$ cat config.mk
export PLATFORM = asap7
export DESIGN_NAME = dual_rail_requester
export DESIGN_NICKNAME = d
export VERILOG_FILES = /design/src/rtl/dual_rail_requester.sv
export SDC_FILE = /design/constraint.sdc
export NUM_CORES = 1
export LEC_CHECK = 0
export BUFFER_PORTS_ARGS = -buffer_cell BUFx2_ASAP7_75t_R
export CORE_ASPECT_RATIO = 1.25
export CORE_MARGIN = 1
export CORE_UTILIZATION = 55
export CORNER = BC
export CTS_CLUSTER_DIAMETER = 50
export CTS_CLUSTER_SIZE = 10
export DETAILED_ROUTE_END_ITERATION = 10
export PLACE_DENSITY = 0.85
export SYNTH_ARGS = -nofsm -noshare
export SYNTH_HDL_FRONTEND = slang
export SYNTH_SLANG_ARGS = --single-unit
$ cat constraint.sdc
# times in ps, capacitances in fF
create_clock -name clk -period 373 [get_ports clk]
set_input_delay 37.3 -clock clk [delete_from_list [all_inputs] [get_ports clk]]
set_output_delay 37.3 -clock clk [all_outputs]
set_load 0.5 [all_outputs]
$ cat src/rtl/dual_rail_requester.sv
// Clocked client bridge to one user port of the dual-rail arbiter: turns a valid/ready
// request into a two-phase dual-rail transition and decodes the two-phase completion.
module dual_rail_requester #(
    parameter int INPUT       = 32,
    parameter int OUTPUT      = 32,
    parameter int SYNC_STAGES = 2,
    parameter int TIMEOUT     = 0
) (
    input  logic                    clk,
    input  logic                    reset_n,
    input  logic                    req_valid,
    output logic                    req_ready,
    input  logic [INPUT-1:0]        req_data,
    output logic                    rsp_valid,
    input  logic                    rsp_ready,
    output logic [OUTPUT-1:0]       rsp_data,
    output logic                    rsp_error,
    output logic                    busy,
    output logic [INPUT-1:0][1:0]   bus_input,
    input  logic [OUTPUT-1:0][1:0]  bus_output
);

    localparam int CNT_MAX = (TIMEOUT > SYNC_STAGES + 1) ? TIMEOUT : SYNC_STAGES + 1;
    localparam int CNT_W   = $clog2(CNT_MAX + 1) + 1;

    typedef enum logic [1:0] {INIT, IDLE, WAIT, HOLD} state_t;

    state_t                             state;
    logic [CNT_W-1:0]                   count;
    logic [SYNC_STAGES-1:0][OUTPUT-1:0][1:0] sync_pipe;
    logic [OUTPUT-1:0][1:0]             sync;
    logic [OUTPUT-1:0][1:0]             sync_d;
    logic [OUTPUT-1:0][1:0]             snap;
    logic [OUTPUT-1:0]                  tog_t;
    logic [OUTPUT-1:0]                  tog_f;
    logic [INPUT-1:0][1:0]              bus_toggled;
    logic                               all_done;
    logic                               any_illegal;
    logic                               any_tog;
    logic                               stable;

    // bus_output is asynchronous to clk: every rail goes through the flop chain first
    always_ff @(posedge clk or negedge reset_n) begin
        if (!reset_n) begin
            sync_pipe <= '0;
            sync_d    <= '0;
        end else begin
            sync_pipe[0] <= bus_output;
            for (int s = 1; s < SYNC_STAGES; s++) begin
                sync_pipe[s] <= sync_pipe[s-1];
            end
            sync_d <= sync;
        end
    end

    assign sync = sync_pipe[SYNC_STAGES-1];

    for (genvar gi = 0; gi < OUTPUT; gi++) begin : g_decode
        assign tog_t[gi] = sync[gi][1] ^ snap[gi][1];
        assign tog_f[gi] = sync[gi][0] ^ snap[gi][0];
    end

    for (genvar gi = 0; gi < INPUT; gi++) begin : g_encode
        assign bus_toggled[gi] = bus_input[gi] ^ {req_data[gi], ~req_data[gi]};
    end

    // a lane with both rails toggled still counts as finished, but flags an error
    assign all_done    = &(tog_t | tog_f);
    assign any_illegal = |(tog_t & tog_f);
    assign any_tog     = |(tog_t | tog_f);
    assign stable      = (sync == sync_d);

    always_ff @(posedge clk or negedge reset_n) begin
        if (!reset_n) begin
            state     <= INIT;
            count     <= '0;
            snap      <= '0;
            bus_input <= '0;
            rsp_valid <= 1'b0;
            rsp_data  <= '0;
            rsp_error <= 1'b0;
            req_ready <= 1'b0;
            busy      <= 1'b1;
        end else begin
            case (state)
                INIT: begin
                    // let the synchronizer flush before taking the reference snapshot
                    if (count == CNT_W'(SYNC_STAGES)) begin
                        count     <= '0;
                        snap      <= sync;
                        state     <= IDLE;
                        req_ready <= 1'b1;
                        busy      <= 1'b0;
                    end else begin
                        count <= count + 1'b1;
                    end
                end
                IDLE: begin
                    if (req_valid && req_ready) begin
                        bus_input <= bus_toggled;
                        count     <= '0;
                        state     <= WAIT;
                        req_ready <= 1'b0;
                        busy      <= 1'b1;
                    end else if (stable && any_tog) begin
                        snap <= sync;
                    end
                end
                WAIT: begin
                    count <= count + 1'b1;
                    if (all_done && stable) begin
                        rsp_data  <= tog_t;
                        rsp_error <= any_illegal;
                        rsp_valid <= 1'b1;
                        snap      <= sync;
                        state     <= HOLD;
                    end else if (TIMEOUT != 0 && (count + 1'b1) == CNT_W'(TIMEOUT)) begin
                        rsp_data  <= '0;
                        rsp_error <= 1'b1;
                        rsp_valid <= 1'b1;
                        snap      <= sync;
                        state     <= HOLD;
                    end
                end
                HOLD: begin
                    if (rsp_ready) begin
                        rsp_valid <= 1'b0;
                        count     <= '0;
                        state     <= IDLE;
                        req_ready <= 1'b1;
                        busy      <= 1'b0;
                    end
                end
                default: state <= INIT;
            endcase
        end
    end

endmodule
==> key figures, run 1 <==
Global route
  • GRT overflow: 0
  • First-pass GRT wire length: 8270 um
  • Largest net degree at the start of global routing: 69
  • Vias in the first global route: 15400
  • Total track usage: 13.0%

Setup path
  • Buf/Inv on CP: 2
  • Critical Path RT: 427 ps
  • Crit-path cells: XOR2x2, OR4x1, OR5x1, OR4x1, OR4x1, BUFx6f, NOR2x2, BUFx6f, OA21x2
  • Critical Path Sink Type: flip-flop
  • Path depth of the worst reg2reg path: 9
  • Most used cell, CP: OR4x1
  • Largest fanout on the critical path: 68
  • R2R Path Start: sync[50]$_DFF_PN0_
  • Critical path class: reg2reg
  • Critical path startpoint category: flip-flop
  • Worst r2r dst: rsp_data[5]$_DFFE_PN0P_
  • Critical Path AT: 425 ps
  • Critical path's slowest cell: DFFASRHQNx1
  • CP delay by family, top: simple AND/OR/NAND/NOR gates
  • Slowest stage delay, CP: 51 ps
  • R2r setup slk: 2 ps

Route
  • Final wirelength: 5460 um
  • WL/cell: 2.24 um
  • Initial DRC count: 593
  • Vias per inst: 6.64
  • # DRC: 0
  • First-pass DRT Iterations: 4
  • Vias post-DR: 16200
  • ANT nets after route: 0

Synthesis
  • #FFs+latches synth: 361
  • Synth unique cells: 26
  • Area leader, netlist: DFFASRHQNx1
  • Largest cells by area after synthesis: DFFASRHQNx1 (59%), XNOR2x2 (8.6%), INVx1 (6.9%)
  • Synth warnings: 1
  • Register area share after synthesis: 59.3%
  • Post-synth top area share: 59.3%
  • Netlist Area Pre-Place: 231 um2
  • Cell count after synthesis: 1402
  • Syn_area_per_cell: 0.165 um2

STA
  • Final Hold Viols: 0
  • RSZ-0062 raised after global routing: false
  • Setup TNS: 0 ps
  • Final setup viols: 0
  • Slew headroom: 28.5%
  • Max frequency: 2690 MHz
  • Fin. max-slew vios: 0
  • Worst Skew: 8.08 ps
  • Min cycle time layout: 371 ps
  • Slew @ Worst Pin: 229 ps
  • Period utilisation layout: 99.5%

Clocking
  • Clock-pin slew on the worst setup and hold paths: 9 ps
  • Clk root buf: BUFx8
  • Num CTS Buffers: 42
  • Post-CTS Setup Bufs: 0
  • TritonCTS clock tree: done
  • Post-CTS sizing: 0
  • Skew-Pair Late Insertion Delay: 73 ps
  • H-tree Lvls: 2
  • Sink Count: 361
  • Max clock buf depth: 3

Power
  • Total power: 3050 uW
  • Sw Pwr: 794 uW
  • Pleak: 0.162 uW
  • PD cells: 10200 nW/um2
  • Comb power frac: 10.1%
  • Sequential power share: 37.7%
  • Clock share of power: 52.2%
  • Maximum vdd drop: 5.18 mV
  • Internal Power: 2260 uW
  • Sw Ratio: 26.0%

Place
  • Detailed Place HPWL: 3450 um
  • DP Cell Count: 2095
  • GPL Wtd Cong: 0.638
  • Placed instance area: 263 um2
  • Buffers on Ports: 199

Layout
  • Antenna cells: 0
  • Layout Cells excl Fill: 2442
  • Post-layout instance area: 299 um2
  • Register area: 137 um2
  • Ratio of cells with drive above 1 in the final layout: 39.6%
  • Multi-input logic area: 73.8 um2
  • Layout Nets: 2371
  • Most frequent cells in the layout: BUFx2 (499), INVx1 (362), DFFASRHQNx1 (361), TIEHIx1 (361), XNOR2x2 (124)
  • Area grow syn2layout: 29.7%
  • Commonest non-fill, non-tap cell in the layout: BUFx2
  • Fillers: 1571
  • Fin util: 72.3%

Run
  • Max Cap Viol: 0

Floorplan
  • Row cnt: 84
  • Core box area: 414 um2
  • I/O pin count: 200
  • Die extent in y: 24.9 um
  • Die footprint: 506 um2
  • Initial Util: 55.7%
  • Die Wd: 20.3 um

Outcome
  • Outcome: finished clean

Worst hold path
  • Min-Delay Path Class: in2async
-- per-layer routing --
metal,up-vias,wire (um),global-route usage [%]
M5,4,220,3.64
M1,5640,-,-
M3,1518,2980,29.8
M6,2,1,0
M7,-,3,0.0779
M4,192,752,3.61
M2,8870,1510,26.3
-- flip-flops by register name, indices dropped and copies added, names as in the netlist --
name	cells
snap	64
count	3
sync	64
req_ready	1
rsp_error	1
sync_d	64
state	2
rsp_data	32
bus_input	64
sync_pipe	64
busy	1
rsp_valid	1
-- power groups by stage --
stage | sequential [uW] | clock, uW | combinational, uW
3_5_place_dp | 1170 | 0 | 231
5_1_grt | 1150 | 1640 | 321
6_report | 1150 | 1590 | 308
4_1_cts | 1150 | 1590 | 299
2_1_floorplan | 1160 | 0 | 147
3_3_place_gp | 1170 | 0 | 229
-- logic make-up (layout without fill, tap and decap cells) --
group | after synthesis | after routing | synth area share, %
DFF | 361 | 361 | 59.3
buffers and inverters | 411 | 923 | 8.66
AOI/OAI and AO/OA | 135 | 135 | 6.74
and+or+nand+nor | 301 | 301 | 11.8
xor gates and xnor gates | 193 | 193 | 13.4
other | 1 | 361 | 0.0190
-- worst reg2reg max path, delay by kind of cell, from the launching register on --
family          cells  stage delay, ps
xor+xnor            1              27
simple gates        5             170
compound gates      1              52
buf+inv             2              54
flops               1              51
-- stage by stage --
step,worst slack [ps],hold WS (ps)
5_1_grt,2.62,0.614
3_3_place_gp,25.3,31.1
4_1_cts,21.0,0.0249
3_5_place_dp,26.6,31.2
2_1_floorplan,78.5,11.5
6_report,1.75,2.37
-- synthesized netlist by cell type, drive strengths merged --
cell,count
INV,362
NOR2,39
AND4,12
AND3,69
AO21,8
OA211,64
AO22,10
XOR2,69
AND5,3
OR5,12
AND2,45
OAI21,2
OR4,18
OA21,35
AOI21,2
BUF,49
NAND2,32
OAI22,14
OR3,71
XNOR2,124
TIEHI,1
DFFASRHQN,361
-- timing repair --
action / in CTS / in global routing
hold buffers: 299 / 1
hold endpoints to repair: 196 / 1
setup endpoints to repair: 0 / 0
-- how the worst max path moves through the flow --
stage | startpoint | endpoint | slack, ps | cells after the start
floorplan | sync[3]$_DFF_PN0_ | rsp_data[10]$_DFFE_PN0P_ | 79 | 10
global placement | sync[50]$_DFF_PN0_ | rsp_data[5]$_DFFE_PN0P_ | 25 | 9
detailed placement | sync[50]$_DFF_PN0_ | rsp_data[5]$_DFFE_PN0P_ | 27 | 9
CTS | sync[50]$_DFF_PN0_ | rsp_data[5]$_DFFE_PN0P_ | 21 | 9
global route | sync[50]$_DFF_PN0_ | rsp_data[6]$_DFFE_PN0P_ | 3 | 9
finish | sync[50]$_DFF_PN0_ | rsp_data[5]$_DFFE_PN0P_ | 2 | 9
-- layout make-up --
cell class,instances,area share [%]
repair buffers,514,12.7
inverters,362,5.29
multi-input cells,629,24.7
clock buffers,43,4.28
well taps,168,1.64
flip-flops and latches,361,45.7
tie cells,361,5.28
clock inverters,4,0.331
(Power assumes the default switching activity.)
==> run 2: changes to the inputs <==
Settings changed: PLACE_DENSITY 0.85 to 0.77.
==> key figures, run 2 (synthesis results as in run 1) <==
STA
  • RSZ-0062 raised after global routing: false
  • Slew @ Worst Pin: 182 ps
  • Max frequency: 2880 MHz
  • Slew headroom: 43.3%
  • Period utilisation layout: 93.1%
  • Worst Skew: 8.52 ps
  • Final hold slack: -0.275 ps
  • Fin. max-slew vios: 0
  • Setup TNS: 0 ps
  • Final Hold Viols: 3
  • Final setup viols: 0
  • Min cycle time layout: 347 ps

Power
  • Internal Power: 2280 uW
  • Maximum vdd drop: 4.46 mV
  • Sequential power share: 37.5%
  • Clock share of power: 52.5%
  • Pleak: 0.163 uW
  • Comb power frac: 10.0%
  • Total power: 3070 uW
  • Sw Ratio: 25.7%
  • PD cells: 10200 nW/um2
  • Sw Pwr: 789 uW

Run
  • Max Cap Viol: 0

Route
  • WL/cell: 2.16 um
  • # DRC: 0
  • Vias per inst: 6.51
  • ANT nets after route: 0
  • Vias post-DR: 15900
  • Final wirelength: 5290 um
  • Initial DRC count: 406
  • First-pass DRT Iterations: 4

Outcome
  • Outcome: finished, violations left
  • Failing checks: negative hold slack

Layout
  • Antenna cells: 0
  • Area grow syn2layout: 30.0%
  • Ratio of cells with drive above 1 in the final layout: 39.7%
  • Post-layout instance area: 300 um2
  • Fin util: 72.5%
  • Most frequent cells in the layout: BUFx2 (503), INVx1 (362), DFFASRHQNx1 (361), TIEHIx1 (361), XNOR2x2 (124)
  • Commonest non-fill, non-tap cell in the layout: BUFx2
  • Layout Nets: 2377

Clocking
  • Skew-Pair Late Insertion Delay: 73 ps
  • Num CTS Buffers: 42
  • Post-CTS sizing: 0
  • Clk root buf: BUFx8
  • H-tree Lvls: 2
  • TritonCTS clock tree: done
  • Clock-pin slew on the worst setup and hold paths: 8 ps
  • Max clock buf depth: 3
  • Sink Count: 361
  • Post-CTS Setup Bufs: 0

Setup path
  • Critical Path Sink: rsp_data[6]$_DFFE_PN0P_
  • Path depth of the worst reg2reg path: 9
  • Largest fanout on the critical path: 44
  • Slowest stage delay, CP: 50 ps
  • R2r setup slk: 26 ps
  • Critical path class: reg2reg
  • Worst setup path start: sync[55]$_DFF_PN0_
  • Critical Path RT: 425 ps
  • Worst r2r dst: rsp_data[6]$_DFFE_PN0P_
  • Critical Path Sink Type: flip-flop
  • Critical path's slowest cell: DFFASRHQNx1
  • Crit-path cells: XNOR2x2, AO22x1, OR5x1, OR4x1, OR4x1, BUFx3, NOR2x2, BUFx6f, OA21x2
  • Critical Path AT: 399 ps
  • R2R Path Start: sync[55]$_DFF_PN0_
  • Most used cell, CP: OR4x1
  • Critical path startpoint category: flip-flop

Place
  • Detailed Place HPWL: 3420 um
  • GPL Wtd Cong: 0.658
  • Buffers on Ports: 199
  • Placed instance area: 264 um2

Global route
  • First-pass GRT wire length: 8110 um
  • Vias in the first global route: 15300
  • Total track usage: 12.7%
  • Largest net degree at the start of global routing: 76
  • GRT overflow: 0

Floorplan
  • I/O pin count: 200
  • Core box area: 414 um2
  • Die Wd: 20.3 um
  • Row cnt: 84
  • Die footprint: 506 um2
  • Initial Util: 55.7%
  • Die extent in y: 24.9 um

Worst hold path
  • Min-Delay Path Class: in2async
## run 2: cell count changes in the layout (fill, tap and decap cells not counted), sizes merged
| cell | change |
|---|---|
| BUF | +7 |
| INV | -2 |
| CKINVDC | +1 |
## run 2: what timing repair did
action,in CTS,in global routing
endpoints found under the setup margin,0,0
endpoints found under the hold margin,224,1
hold buffers,303,1
## run 2: worst min-delay path by stage
stage	cells past startpoint	end	startpoint
finish	3	rsp_data[18]$_DFFE_PN0P_	reset_n
global route	4	sync_pipe[9]$_DFF_PN0_	bus_output[9]
CTS	4	sync_pipe[9]$_DFF_PN0_	bus_output[9]
detailed placement	1	sync[40]$_DFF_PN0_	sync_pipe[40]$_DFF_PN0_
global placement	1	sync[30]$_DFF_PN0_	sync_pipe[30]$_DFF_PN0_
floorplan	0	busy$_DFFE_PN1P_	reset_n
## run 2: layout make-up
type,instances,area (um2)
sequential,361,137
fill,1741,114
multi-input combinational,629,73.8
timing repair buffer,520,38.6
inverter,362,15.8
tie,361,15.8
clock buffer,44,13.1
tap,168,4.90
clock inverter,3,1.08
## run 2: worst max-delay path: cells and delay by family, from the launching register on
kind	cells	cell delay [ps]
and+or+nand+nor	4	112
buffers and inverters	2	53
DFF	1	50
AOI/OAI and AO/OA	2	50
xor gates and xnor gates	1	35
## run 2: stage by stage
stage,std cells,setup slack [ps]
floorplan,1762,78.5
global placement,2097,47.2
detailed placement,2097,44.3
CTS,2447,35.1
global route,2448,26.0
finish,2448,25.7
## run 2: per-layer routing
metal	vias up	track usage (%)	routed length [um]
M7	-	0.156	5
M6	4	0	4
M5	6	3.06	184
M4	185	4.26	694
M3	1337	28.5	2840
M2	8756	26.0	1570
M1	5652	-	-
## run 2: power groups by stage
stage	registers [uW]	clock network [uW]	logic, uW
6_report	1150	1610	308
5_1_grt	1150	1660	320
4_1_cts	1150	1610	300
3_5_place_dp	1170	0	231
3_3_place_gp	1170	0	229
2_1_floorplan	1160	0	147
